## config.mk

```make
export PLATFORM = ihp-sg13g2
export DESIGN_NAME = wb_mem_drain
export DESIGN_NICKNAME = d
export VERILOG_FILES = /design/src/rtl/wb_drain_pkg.sv /design/src/rtl/wb_lowest_set.sv /design/src/rtl/wb_mem_drain.sv
export SDC_FILE = /design/constraint.sdc
export NUM_CORES = 1
export LEC_CHECK = 0
export BUFFER_PORTS_ARGS = -buffer_cell sg13g2_buf_2
export CAP_MARGIN = 10
export CORE_ASPECT_RATIO = 1.1
export CORE_UTILIZATION = 45
export CTS_CLUSTER_DIAMETER = 120
export CTS_CLUSTER_SIZE = 7
export DETAILED_ROUTE_END_ITERATION = 8
export PLACE_DENSITY_LB_ADDON = 0.1
export SETUP_SLACK_MARGIN = 0.02
export SYNTH_ARGS = -nofsm -noshare
export SYNTH_HDL_FRONTEND = slang
export SYNTH_SLANG_ARGS = --single-unit
```

## constraint.sdc

```tcl
create_clock -name clk -period 15.75 [get_ports clk]
set_input_delay 2.3625 -clock clk [delete_from_list [all_inputs] [get_ports clk]]
set_output_delay 2.3625 -clock clk [all_outputs]
set_load 0.03 [all_outputs]
```

## src/rtl/wb_drain_pkg.sv

```systemverilog
// Shared types and constants for the write-buffer drain stage.
//
// Contents:
//   drain_state_t - drain FSM state encoding
//   WORDS_DEF     - default number of words per buffer line
//   IDX_W         - word index width for the default line size
package wb_drain_pkg;

    typedef enum logic [1:0] {
        IDLE   = 2'd0,
        ISSUE  = 2'd1,
        DONE   = 2'd2,
        SETTLE = 2'd3
    } drain_state_t;

    localparam int WORDS_DEF = 4;
    localparam int IDX_W     = $clog2(WORDS_DEF);

endpackage

```

## src/rtl/wb_lowest_set.sv

```systemverilog
// Combinational priority encoder. Returns the index of the lowest set bit
// of a word-valid mask. It is used to pick the next word of a line to write.
//
// Ports:
//   mask  in   WORDS  per-word valid bits
//   idx   out  IDX_W  index of the lowest set bit (0 when mask is zero)
//   any   out  1      mask has at least one bit set
module wb_lowest_set #(
    parameter int WORDS = 4,
    parameter int IDX_W = 2
) (
    input  logic [WORDS-1:0] mask,
    output logic [IDX_W-1:0] idx,
    output logic             any
);

    // Scanning from the top down lets the lowest set bit win.
    always_comb begin
        idx = '0;
        any = 1'b0;
        for (int i = WORDS - 1; i >= 0; i--) begin
            if (mask[i]) begin
                idx = IDX_W'(i);
                any = 1'b1;
            end
        end
    end

endmodule

```

## src/rtl/wb_mem_drain.sv

```systemverilog
// Write-buffer drain stage. It snapshots the head line presented by the
// write buffer and writes each valid word to memory, one word per req/ack
// transaction. It then pulses line_done for one cycle so the buffer can
// retire the head entry.
//
// Build option: define WB_DRAIN_TIMEOUT_EN to abandon a word after
// TIMEOUT_CYCLES cycles without mem_ack. In that case the sticky
// err_timeout flag is set. When the macro is undefined, the drain waits
// for mem_ack indefinitely and err_timeout is tied low.
//
// Ports:
//   clk, rst      clock, asynchronous active-high reset
//   line_pending  in   buffer holds a line (head is valid)
//   line_addr     in   per-word addresses of the head line
//   line_data     in   per-word data of the head line
//   line_wvalid   in   per-word valid bits of the head line
//   line_done     out  one-cycle pulse, head line fully written
//   mem_req       out  memory write request
//   mem_we        out  write enable (mirrors mem_req)
//   mem_addr      out  write address
//   mem_wdata     out  write data
//   mem_ack       in   memory accepted the current word
//   busy          out  drain is not idle
//   err_timeout   out  sticky timeout flag
//
// state  | meaning
// -------+----------------------------------------------------------
// IDLE   | wait for line_pending, snapshot the head line
// ISSUE  | present the lowest remaining word until it is acked
// DONE   | line_done pulse
// SETTLE | one idle cycle while the buffer advances its head
module wb_mem_drain
    import wb_drain_pkg::*;
#(
    parameter int WORDS          = WORDS_DEF,
    parameter int ADDR_W         = 32,
    parameter int DATA_W         = 32,
    parameter int TIMEOUT_CYCLES = 255
) (
    input  logic                          clk,
    input  logic                          rst,
    input  logic                          line_pending,
    input  logic [WORDS-1:0][ADDR_W-1:0]  line_addr,
    input  logic [WORDS-1:0][DATA_W-1:0]  line_data,
    input  logic [WORDS-1:0]              line_wvalid,
    output logic                          line_done,
    output logic                          mem_req,
    output logic                          mem_we,
    output logic [ADDR_W-1:0]             mem_addr,
    output logic [DATA_W-1:0]             mem_wdata,
    input  logic                          mem_ack,
    output logic                          busy,
    output logic                          err_timeout
);

    localparam int SEL_W = (WORDS > 1) ? $clog2(WORDS) : 1;

    drain_state_t                 state;
    logic [WORDS-1:0][ADDR_W-1:0] snap_addr;
    logic [WORDS-1:0][DATA_W-1:0] snap_data;
    logic [WORDS-1:0]             snap_mask;
    logic [SEL_W-1:0]             cur_idx;

    logic [WORDS-1:0]             mask_left;
    logic [WORDS-1:0]             enc_mask;
    logic [SEL_W-1:0]             sel_idx;
    logic                         sel_any;
    logic                         tmo_hit;

    // One encoder serves both cases. In IDLE it picks the first word of the
    // incoming line. In ISSUE it picks the word that follows the current one.
    assign mask_left = snap_mask & ~(WORDS'(1) << cur_idx);
    assign enc_mask  = (state == IDLE) ? line_wvalid : mask_left;

    wb_lowest_set #(
        .WORDS (WORDS),
        .IDX_W (SEL_W)
    ) u_sel (
        .mask (enc_mask),
        .idx  (sel_idx),
        .any  (sel_any)
    );

`ifdef WB_DRAIN_TIMEOUT_EN
    localparam int TMO_W = $clog2(TIMEOUT_CYCLES + 1);

    logic [TMO_W-1:0] wait_cnt;
    logic             err_q;

    // The down-counter is reloaded whenever no word is waiting. Terminal
    // count 1 means the word has been presented TIMEOUT_CYCLES cycles.
    assign tmo_hit = (state == ISSUE) && mem_req && !mem_ack && (wait_cnt == TMO_W'(1));

    always_ff @(posedge clk or posedge rst) begin
        if (rst) begin
            wait_cnt <= TMO_W'(TIMEOUT_CYCLES);
            err_q    <= 1'b0;
        end else begin
            if ((state != ISSUE) || !mem_req || mem_ack || tmo_hit)
                wait_cnt <= TMO_W'(TIMEOUT_CYCLES);
            else
                wait_cnt <= wait_cnt - TMO_W'(1);
            if (tmo_hit)
                err_q <= 1'b1;
        end
    end

    assign err_timeout = err_q;
`else
    logic unused_timeout;

    assign tmo_hit        = 1'b0;
    assign err_timeout    = 1'b0;
    assign unused_timeout = (TIMEOUT_CYCLES == 0);
`endif

    always_ff @(posedge clk or posedge rst) begin
        if (rst) begin
            state     <= IDLE;
            snap_addr <= '0;
            snap_data <= '0;
            snap_mask <= '0;
            cur_idx   <= '0;
            line_done <= 1'b0;
            mem_req   <= 1'b0;
            mem_we    <= 1'b0;
            mem_addr  <= '0;
            mem_wdata <= '0;
            busy      <= 1'b0;
        end else begin
            case (state)
                IDLE: begin
                    if (line_pending) begin
                        snap_addr <= line_addr;
                        snap_data <= line_data;
                        snap_mask <= line_wvalid;
                        busy      <= 1'b1;
                        if (sel_any) begin
                            // The first word comes straight from the inputs.
                            // The snapshot is only loaded on this same edge.
                            state     <= ISSUE;
                            cur_idx   <= sel_idx;
                            mem_req   <= 1'b1;
                            mem_we    <= 1'b1;
                            mem_addr  <= line_addr[sel_idx];
                            mem_wdata <= line_data[sel_idx];
                        end else begin
                            state     <= DONE;
                            line_done <= 1'b1;
                        end
                    end
                end

                ISSUE: begin
                    if (!mem_req) begin
                        // Re-raise the request after a dropped (abandoned) word.
                        mem_req <= 1'b1;
                        mem_we  <= 1'b1;
                    end else if (mem_ack || tmo_hit) begin
                        snap_mask <= mask_left;
                        if (sel_any) begin
                            cur_idx   <= sel_idx;
                            mem_addr  <= snap_addr[sel_idx];
                            mem_wdata <= snap_data[sel_idx];
                            if (tmo_hit) begin
                                mem_req <= 1'b0;
                                mem_we  <= 1'b0;
                            end
                        end else begin
                            state     <= DONE;
                            mem_req   <= 1'b0;
                            mem_we    <= 1'b0;
                            line_done <= 1'b1;
                        end
                    end
                end

                DONE: begin
                    line_done <= 1'b0;
                    state     <= SETTLE;
                end

                SETTLE: begin
                    busy  <= 1'b0;
                    state <= IDLE;
                end

                default: state <= IDLE;
            endcase
        end
    end

endmodule

```

-- After elaboration in Yosys (flattened, before gate mapping)
Cells that the tools add are included.
- reduce and logical (&&, ||, !) cells: 12
- magnitude comparators: 1
- add/sub/neg operators: 0
- div/mod/pow operators: 0
- equality and inequality tests: 11
- mux-type cells: 61
- bitwise operators: 2
- shifts and indexed selects: 1
- $mul: 0
- operator list (cell ; number):
    32-bit two-way mux ; 14
    32-bit binary-select mux with 2-bit select ; 4
    32-bit one-hot mux with 2 select lines ; 2
    2-bit two-way mux ; 13
    1-bit two-way mux ; 17
    4-bit two-way mux ; 4
    2-bit inequality test, second input constant ; 6
    4-bit AND reduction ; 3
    2-bit one-hot mux with 4 select lines ; 1
    4-bit one-hot mux with 2 select lines ; 1
    3-bit inequality test, second input constant ; 2
    1-bit one-hot mux with 2 select lines ; 3
    6-bit AND reduction ; 1
    5-bit AND reduction ; 1
    4-bit AND ; 1
    2-bit == test, second input constant ; 2
    4-bit NOT ; 1
    2-bit one-hot mux with 2 select lines ; 1
    2-bit AND reduction ; 2
    2-bit nonzero test ; 2
    1-bit by 2-bit left shift with 4-bit output, first input constant ; 1
    2-bit by 3-bit less-than comparator with 1-bit output, second input constant ; 1
    1-bit one-hot mux with 3 select lines ; 1
    3-bit AND reduction ; 1
    3 further kinds ; 3
- flip-flop bits (word level): 332
- bits in latches: 0
- word-level logic and storage cells: 105
- RAM bits: 0
- memories kept: 0
- output and inout port bits: 69
- bits of input ports: 264
- memory bits (read-only): 0

-- Depth between registers and ports, before layout
Gate-level depths: netlist of the first run.
- depth after elaboration: 14
- mapped depth: 13
- depth with buffers taken out: 6

-- Cells and area by module
A second synthesis of the first run with hierarchy kept.
- cells, all modules: 1139
- area total of the unflattened synthesis: 32512.0 µm²
- modules (own cells, without submodules) (module ; sequential area each (µm²) ; cells each ; times used ; area an instance (µm²)):
    wb_mem_drain ; 16264.3 ; 1133 ; 1 ; 32450.4
    wb_lowest_set ; 0.0 ; 6 ; 1 ; 61.7

-- Worst setup path after synthesis of the first run
No wires, ideal clock.
- path kind: in2reg
- start: input line_wvalid[1]
- end: register mem_addr[0]
- stages on the path: 10
- data required time: 15.622 ns
- arrival time: 3.188 ns
- buffers on the path: 5
- setup time: 0.128 ns
- path slack: 12.434 ns
- cells stage by stage: buf_1 -> nand2_1 -> and3_2 -> buf_8 -> nand2b_2 -> buf_8 -> nand2_2 -> buf_16 -> buf_16 -> a22oi_1
- cells in the longest elaborated chain, start to end: 9
- elaborated cells between the ends (all ways): 18
- those cells by class: eq/ne: 2; mux: 15; reduce/logical: 1
- ends and longest elaborated chain (item ; RTL line ; RTL):
    start: declaration ; wb_mem_drain.sv:45 ; input logic [WORDS-1:0] line_wvalid,
    4-bit two-way mux (*) ; wb_mem_drain.sv:73 ; assign enc_mask = (state == IDLE) ? line_wvalid : mask_left;
    2-bit two-way mux (2 in a row) ; wb_lowest_set.sv:22 ; if (mask[i]) begin
    32-bit binary-select mux with 2-bit select ; wb_mem_drain.sv:163 ; mem_addr <= snap_addr[sel_idx];
    32-bit two-way mux (not written as such) ; wb_mem_drain.sv:163 ;
    32-bit two-way mux ; wb_mem_drain.sv:161 ; if (sel_any) begin
    32-bit two-way mux ; wb_mem_drain.sv:159 ; end else if (mem_ack || tmo_hit) begin
    32-bit two-way mux ; wb_mem_drain.sv:155 ; if (!mem_req) begin
    32-bit one-hot mux with 2 select lines ; wb_mem_drain.sv:131 ; case (state)
    end signal: assignment ; wb_mem_drain.sv:145 ; mem_addr <= line_addr[sel_idx];
    end signal: assignment ; wb_mem_drain.sv:163 ;
    end: declaration ; wb_mem_drain.sv:49 ; output logic [ADDR_W-1:0] mem_addr,
Every way passes the cells marked *; elsewhere a longest branch is shown, timed or not. The select of a mux whose other input is x is not followed.
A chain may end at the register's enable or synchronous reset.

-- Worst setup path in the final report of the first run
- start: input line_wvalid[3]
- end: register mem_wdata[15]
- cells in the longest elaborated chain, start to end: 11
- elaborated cells between the ends (all ways): 22
- those cells by class: eq/ne: 2; mux: 19; reduce/logical: 1
- ends and longest elaborated chain (item ; RTL line ; RTL):
    4-bit two-way mux (*) ; wb_mem_drain.sv:73 ;
    2-bit two-way mux (4 in a row) ; wb_lowest_set.sv:22 ;
    32-bit binary-select mux with 2-bit select ; wb_mem_drain.sv:164 ; mem_wdata <= snap_data[sel_idx];
    32-bit two-way mux (not written as such) ; wb_mem_drain.sv:164 ;
    32-bit two-way mux ; wb_mem_drain.sv:161 ;
    32-bit two-way mux ; wb_mem_drain.sv:159 ;
    32-bit two-way mux ; wb_mem_drain.sv:155 ;
    32-bit one-hot mux with 2 select lines ; wb_mem_drain.sv:131 ;
    end signal: assignment ; wb_mem_drain.sv:146 ; mem_wdata <= line_data[sel_idx];
    end signal: assignment ; wb_mem_drain.sv:164 ;
    end: declaration ; wb_mem_drain.sv:50 ; output logic [DATA_W-1:0] mem_wdata,
Marks and branches as above.

==> results.md, run 1 <==
* Final hold vios at 0
* Worst path arrival time at 4470 ps
* Commonest non-fill, non-tap cell in the layout: mux2_1
* Final setup violation count at 0
* Max FO, Critical Path at 8
* Critical Path RT at ~16000 ps
* Well Taps at 0
* Clk_skew at 7.88 ps
* DR pass1 iterations at 5
* CTS Sinks at 332
* Nets at 2351
* RSZ-0062 raised after global routing: false
* Dpl hpwl at 63.9 mm
* Slew headroom at 0.688
* Commonest non-fill, non-tap cells in the layout: mux2_1, dfrbpq_1, buf_2
* Syn Area/Cell at 20.4 um^2
* PortBufs at 331
* Top FF cell, synth: dfrbpq_1
* Register bit total from synthesis at 332
* Total number of vias at 13900
* Vias in the first global route at 15300
* Post-synth cell types at 32
* Synth Net Count at 1879
* Worst IR Drop VDD at 1.96 mV
* Total grt overflow at 0
* Hold path start: mem_addr[29]$_DFFE_PP0P_
* Total power at 4310 uW
* FF-to-FF setup slack at 12950 ps
* Worst R2R Path Depth at 9
* DRT Wirelength at a little over 80 mm
* First-pass GRT wire length at 119 mm
* I/O Pins at 333
* WL/cell at 38.9 um
* Worst R2R Start: state[1]$_DFFE_PP0P_
* Hold path depth at 2
* Die Span X at slightly below 300 um
* Vias/cell at 6.69
* Fraction of layout instances using a drive strength above 1 at 0.207
* Leakage power at 2.39 uW
* Core ar. at 72100 um^2
* Clk pin slew, worst setup/hold paths at 20 ps
* Status: completed
* Register area share after synthesis at 0.493
* CTS tree: built
* Post-route clock period utilization at 0.275
* P&R area growth vs syn at 15.5%
* Yosys warns at 1
* Detail Route Antenna Nets at 0
* Die height at 319 um
* Initial antenna violation count at 0
* Worst-skew pair later-pin latency at 280 ps
* Post-Place Setup Slack at 11210 ps
* Setup Crit Path Kind: input pin to flop
* Antenna diode count at 0
* PnR worst setup slack at between 10000 and 15000 ps
* Hold-fix buffers, CTS at 0
* Postcts setup bufs at 0
* Setup TNS at 0 ps
* Final max-slew violation count at 0
* Worst Hold Class: flop to flop
* Initial core utilization at 0.458
* Final Wtd Congestion at 0.550
* Clk Tree Root Cell: buf_16
* Clk buf depth at 3
* Die area at slightly above 90000 um^2
* Critical Path Sink Type: flop
* Synth Instances at 1615
* Largest net degree at the start of global routing at 9
* Reg-to-reg endpoint: mem_wdata[15]$_DFFE_PP0P_
* Row count at 74
* Gr usage total at 0.111
* Worst setup SP type: input pin
* Max-fanout violation count at 0
* Hold worst-path end: mem_addr[29]$_DFFE_PP0P_
* Maxcap violations at 0
* Clock H-tree levels at 3
* PD cells at 113 nW/um^2
* Post-Synthesis Cell Area at roughly 33000 um^2
* Final hold slack at 297 ps
* Post-CTS sizing at 0
* CTS Buf Count at 57
* Initial DRC Count at 780
* Tmin final at 4330 ps
* Max Freq at 231 MHz
* Number of remaining DRC errors at 0
* Slew @ Worst Pin at 784 ps
[cell usage after synthesis, types with 2 or more instances]
master	count	area [um^2]
mux2_1	448	8130
dfrbpq_1	332	16300
a21o_1	27	343
buf_16	12	544
nand2_1	198	1440
nand2b_1	15	136
buf_4	10	145
o21ai_1	10	90.7
nor2b_1	2	18.1
buf_1	56	406
and2_1	3	27.2
a22oi_1	139	1510
a21oi_1	34	308
nand3_1	48	435
a21oi_2	32	464
inv_1	72	392
buf_8	29	684
buf_2	50	454
and3_2	2	25.4
nor2_1	26	189
a221oi_1	58	842
nand2_2	2	21.8
[registers in the layout (all words and copies together), names as in the netlist, 2 cells and up]
name	flops
cur_idx	2
snap_data	128
state	2
mem_addr	32
snap_addr	128
mem_wdata	32
snap_mask	4
[worst max path at each step]
stage / start / endpoint / slack, ps / depth (start not counted)
2_1_floorplan: rst / busy$_DFFE_PP0P_ / 7590 / 1
3_3_place_gp: line_wvalid[3] / mem_wdata[15]$_DFFE_PP0P_ / 11290 / 8
3_5_place_dp: line_wvalid[3] / mem_wdata[15]$_DFFE_PP0P_ / 11210 / 8
4_1_cts: line_wvalid[3] / mem_wdata[15]$_DFFE_PP0P_ / 11520 / 8
5_1_grt: line_wvalid[3] / mem_wdata[15]$_DFFE_PP0P_ / 11390 / 8
6_report: line_wvalid[3] / mem_wdata[15]$_DFFE_PP0P_ / 11420 / 8
[layout make-up]
cell class	count	area, um^2
inverter	72	392
tie	1	7.26
clock inverter	1	10.9
multi-input combinational	1053	14100
clock buffer	57	2590
timing repair buffer	570	4740
sequential	332	16300
fill	3929	34000
[cell families (layout without fill, tap and decap cells)]
group,Yosys count,after routing,synth area share
flip-flops,332,332,0.493
AO/OA/AOI/OAI,300,300,0.108
buffers and inverters,229,700,0.0796
AND/OR/NAND/NOR,304,304,0.0725
multiplexers,449,449,0.247
other,1,1,0.000220
[per-stage QoR]
step,utilization,cell area (um^2),instances
6_report,0.528,38100,2086
5_1_grt,0.528,38100,2086
4_1_cts,0.528,38100,2086
3_5_place_dp,0.492,35500,2028
3_3_place_gp,0.492,35500,2028
2_1_floorplan,-,33000,1615
[where the power goes]
group	switching, uW	total (uW)	internal, uW
combinational	876	1630	757
clock	268	797	526
sequential	147	1880	1730
total	1290	4310	3020
[layer usage]
layer / global-route usage / up-vias / wire length [um] / part of all wire
Metal4: 0.00144 / 0 / 1620 / 0.020
Metal5: 0 / - / 0 / 0
Metal2: 0.254 / 6714 / 40300 / 0.50
Metal3: 0.193 / 216 / 39200 / 0.48
Metal1: - / 7015 / - / -
[worst max-delay path, stage by stage]
cell and delay, ps:
buf_2 80, nand2_1 110, nand4_1 400, o21ai_1 560
buf_1 370, buf_1 360, a21oi_2 120, a22oi_1 90
No activity file was read; power rests on OpenSTA's default activity.
==> inputs of run 2 (changes only) <==
- clock period: 15.75 -> 3.95 ns (I/O delays scaled with it)
==> run 2 against run 1 <==
Cell area increased by 0.13%. Flip-flop and latch count unchanged. Largest cell class unchanged. Non-clock buffer count increased by 4. Clock-buffer cell count unchanged. Setup slack got worse by 9800 ps. Critical endpoint is now mem_addr[0]$_DFFE_PP0P_.
==> results.md, run 2 (same netlist as run 1, synthesis figures left out) <==
* Slew headroom at 0.664
* Die area at 93500 um^2
* Tmin final at 2280 ps
* Slew @ Worst Pin at 841 ps
* Worst IR Drop VDD at 7.50 mV
* Status: completed
* CTS tree: built
* Detail Route Antenna Nets at 0
* CTS Sinks at 332
* Clk Tree Root Cell: buf_16
* Postcts setup bufs at 0
* Filler cell count at about 3900
* Setup TNS at 0 ps
* Post-CTS sizing at 0
* Worst path arrival time at 2420 ps
* Most Frequent Cell on Critical Path: buf_1
* Critical Path Sink Type: flop
* Vias/cell at 6.80
* Row count at 74
* Leakage power at approximately 2.4 uW
* Clock H-tree levels at 3
* Clk pin slew, worst setup/hold paths at about 20 ps
* Vias in the first global route at 15400
* Crit-path max cell delay at approximately 280 ps
* Worst R2R Path Depth at 10
* CTS Buf Count at 57
* Max-fanout violation count at 0
* FF-to-FF setup slack at around 1700 ps
* Hold-fix buffers, CTS at 0
* Dpl hpwl at 64.6 mm
* Crit path buffers/inverters at 5
* Final Wtd Congestion at 0.548
* First-pass GRT wire length at 120 mm
* DRT Wirelength at between 80 and 90 mm
* Initial antenna violation count at 0
* Hold path depth at 2
* RSZ-0062 raised after global routing: false
* Total grt overflow at 0
* Die Span X at 293 um
* Critical-path cell list: buf_1 > nand2b_1 > buf_1 > buf_1 > buf_1 > buf_1 > mux2_1 > mux2_1 > a22oi_1 > a22oi_1
* Setup Crit Path Kind: flop to flop
* Fraction of layout instances using a drive strength above 1 at 0.212
* Nets at 2355
* Final hold vios at 0
* Critical path depth at 10
* Die height at around 320 um
* Final hold slack at ~300 ps
* PD cells at between 400 and 500 nW/um^2
* Largest delay contributor family on the critical path: buffers and inverters
* Core ar. at 72100 um^2
* Critical Path RT at 4090 ps
* P&R area growth vs syn at 15.6%
* Worst setup SP type: flop
* Clk_skew at between 8 and 9 ps
* Antenna diode count at 0
* Max FO, Critical Path at 8
* WL/cell at 39.2 um
* Well Taps at 0
* Initial core utilization at 0.458
* I/O Pins at about 330
* Maxcap violations at 0
* Post-route clock period utilization at 0.578
* Number of remaining DRC errors at 0
* Commonest non-fill, non-tap cells in the layout: mux2_1, buf_2, dfrbpq_1
* PortBufs at roughly 330
* Worst Hold Class: flop to flop
* Initial DRC Count at 848
* Worst-skew pair later-pin latency at around 280 ps
* Max Freq at 438 MHz
* Total number of vias at 14200
* Clk buf depth at 3
* CP max-delay cell: buf_1
* Commonest non-fill, non-tap cell in the layout: mux2_1
* Final setup violation count at 0
* DR pass1 iterations at 4
* Gr usage total at 0.112
* Largest net degree at the start of global routing at 9
* Largest registers: snap_addr (128), snap_data (128)
* Final max-slew violation count at 0
[run 2: changes by cell type in the layout (fill, tap and decap cells not counted), sizes merged]
cell	before	now
buf	627	631
[run 2: final cells by class]
cell class | instances | area (um^2) | share of cell area
clock buffers | 57 | 2590 | 0.0678
multi-input cells | 1053 | 14100 | 0.370
repair buffers | 574 | 4790 | 0.125
inverters | 72 | 394 | 0.0103
flip-flops and latches | 332 | 16300 | 0.426
tie cells | 1 | 7.26 | 0.000190
clock inverters | 1 | 10.9 | 0.000285
[run 2: routing by layer]
metal | track usage | wire length [um] | vias to the layer above
Metal5 | 0 | 0 | -
Metal4 | 0.000812 | 1340 | 0
Metal3 | 0.189 | 38700 | 236
Metal2 | 0.264 | 42000 | 6960
Metal1 | - | - | 7022
[run 2: metrics by stage]
step	setup WS [ps]	total power (uW)	instances	area, um^2	util
4_1_cts	1670	17300	2090	38100	0.529
6_report	1670	17300	2090	38100	0.529
2_1_floorplan	327	12800	1615	33000	-
3_5_place_dp	1490	14100	2032	35600	0.493
5_1_grt	1450	18100	2090	38100	0.529
3_3_place_gp	1570	14000	2032	35600	0.493
[run 2: report_power, final]
group	total (uW)	internal (uW)	switching, uW
registers	7510	6910	601
logic	6590	3030	3560
clock network	3160	2100	1060
[run 2: path summary, 6_finish.rpt]
kind,start,to
max,state[1]$_DFFE_PP0P_,mem_addr[0]$_DFFE_PP0P_
min,snap_mask[3]$_DFFE_PP0P_,snap_mask[3]$_DFFE_PP0P_
max reg2reg,state[1]$_DFFE_PP0P_,mem_addr[0]$_DFFE_PP0P_
min reg2reg,snap_mask[3]$_DFFE_PP0P_,snap_mask[3]$_DFFE_PP0P_
max in group asynchronous,rst,snap_data[99]$_DFFE_PP0P_
min in group asynchronous,rst,snap_data[90]$_DFFE_PP0P_
[run 2: worst min-delay path, stage by stage, from the launching register on]
cell and delay (ps):
dfrbpq_1 180, inv_1 30, o21ai_1 50
==> inputs of run 3 (changes only) <==
- clock period: 3.95 -> 2.3 ns (I/O delays scaled with it)
==> run 3 against run 2 <==
Non-clock buffer count increased by 31. Clock skew is 1.0 ps lower. Flip-flop and latch count did not move. Sequential power up 72%. Critical path depth did not move. Clock-buffer cell count is the same. Utilization up 0.53 points. Global-route usage grew 0.11 points. Setup slack lost 1300 ps. Hold slack worse by 53 ps. Combinational power increased by 75%. Cell area grew 0.99%.
==> results.md, run 3 (same netlist as run 1, synthesis figures left out) <==
* Status: completed
* Total power at 29800 uW
* Worst path arrival time at 2090 ps
* Nets at 2386
* CTS Buf Count at between 50 and 60
* Tmin final at 1940 ps
* Setup TNS at 0 ps
* I/O Pins at 333
* Vias/cell at approximately 6.7
* Gr usage total at 0.113
* Initial core utilization at 0.458
* Post-CTS sizing at 0
* First-pass GRT wire length at around 120 mm
* Clock H-tree levels at 3
* Largest delay contributor family on the critical path: compound AO/OA/AOI/OAI gates
* Initial antenna violation count at 0
* DRT Wirelength at 82.6 mm
* Final Wtd Congestion at 0.553
* Critical Path Sink Type: flop
* Clk Tree Root Cell: buf_16
* Reg-to-reg endpoint: mem_wdata[2]$_DFFE_PP0P_
* Setup Crit Path Kind: flop to flop
* Die area at 93500 um^2
* Vias in the first global route at 15600
* Hold-fix buffers, CTS at 0
* Initial DRC Count at 770
* Filler cell count at ~4000
* P&R area growth vs syn at 16.8%
* Slew @ Worst Pin at 550 ps
* Final max-slew violation count at 0
* Crit path buffers/inverters at 4
* Leakage power at about 2.4 uW
* Origin of the worst setup path: state[0]$_DFFE_PP0P_
* Final hold slack at 247 ps
* Worst R2R Start: state[0]$_DFFE_PP0P_
* Detail Route Antenna Nets at 0
* Clk_skew at 7.11 ps
* Multi-input logic area at about 14000 um^2
* Maxcap violations at 0
* Dpl hpwl at 65.4 mm
* Post-route clock period utilization at 0.842
* Register area at about 16000 um^2
* Commonest non-fill, non-tap cell in the layout: mux2_1
* Worst Hold Class: input pin to flop
* Slew headroom at 0.780
* PortBufs at around 330
* PD cells at 774 nW/um^2
* Final hold vios at 0
* Row count at between 70 and 80
* CTS tree: built
* CTS Sinks at 332
* RSZ-0062 raised after global routing: false
* Total grt overflow at 0
* DR pass1 iterations at 5
* CP max-delay cell: a221oi_1
* Die height at 319 um
* Crit-path max cell delay at 340 ps
* Largest registers: snap_addr (128), snap_data (128)
* Largest net degree at the start of global routing at 9
* Max Freq at 516 MHz
* Critical Path RT at 2450 ps
* Worst setup SP type: flop
* Clk buf depth at 3
* Die Span X at 293 um
* Critical path depth at 10
* FF-to-FF setup slack at 360 ps
* Critical-path cell list: nor2_2 > nand2_1 > buf_1 > a221oi_1 > buf_8 > buf_2 > buf_2 > a221oi_1 > a21o_1 > a22oi_1
* # placed instances at 2063
* Worst R2R Path Depth at 10
* Hold path depth at 3
* Cell Count, Final, Fillers Out at 2121
* WL/cell at 38.9 um
* Max FO, Critical Path at 8
* Clk pin slew, worst setup/hold paths at approximately 30 ps
* Worst IR Drop VDD at 14.3 mV
* Well Taps at 0
* Total number of vias at ~14000
* Antenna diode count at 0
* Core ar. at around 72000 um^2
* Fraction of layout instances using a drive strength above 1 at 0.223
* Number of remaining DRC errors at 0
* Final setup violation count at 0
* Commonest non-fill, non-tap cells in the layout: mux2_1, buf_2, dfrbpq_1
* Max-fanout violation count at 0
* Worst-skew pair later-pin latency at 270 ps
* Postcts setup bufs at 0
* CP endpoint: mem_wdata[2]$_DFFE_PP0P_
## run 3: changes by cell type in the layout (fill, tap and decap cells not counted), sizes merged
cell,previous run,this run
buf,631,662
## run 3: worst min-delay path by stage
stage	startpoint	end	slack, ps
after CTS	line_wvalid[3]	snap_mask[3]$_DFFE_PP0P_	210
after detailed placement	mem_addr[23]$_DFFE_PP0P_	mem_addr[23]$_DFFE_PP0P_	290
after global placement	mem_addr[23]$_DFFE_PP0P_	mem_addr[23]$_DFFE_PP0P_	290
after global routing	line_wvalid[3]	snap_mask[3]$_DFFE_PP0P_	210
after floorplan	snap_mask[3]$_DFFE_PP0P_	snap_mask[3]$_DFFE_PP0P_	280
final	line_wvalid[3]	snap_mask[3]$_DFFE_PP0P_	250
## run 3: where the power goes
| part | switching, uW | internal (uW) |
|---|---|---|
| Combinational | 6130 | 5380 |
| Clock | 1830 | 3600 |
| Sequential | 1010 | 11900 |
| Total | 8970 | 20900 |
## run 3: layout make-up
type                       count  share of cell area
clock buffer                  57              0.0671
multi-input combinational   1053               0.366
timing repair buffer         605               0.134
tie                            1            0.000188
sequential                   332               0.422
clock inverter                 1            0.000283
inverter                      72              0.0103
## run 3: worst min-delay path, delay by kind of cell
kind,cells,cell delay (ps)
and+or+nand+nor,1,40
AOI/OAI and AO/OA,1,40
buffers and inverters,1,60
## run 3: metal layers
layer	wire length, um	track usage
Metal2	41300	0.263
Metal5	8	0
Metal3	39400	0.194
Metal4	1860	0.000722
## run 3: through the flow
step | setup WS (ps) | util | cell area [um^2]
floorplan | 305 | - | 33000
global placement | 350 | 0.498 | 35900
detailed placement | 365 | 0.498 | 35900
CTS | 355 | 0.534 | 38500
global route | 174 | 0.534 | 38500
finish | 363 | 0.534 | 38500
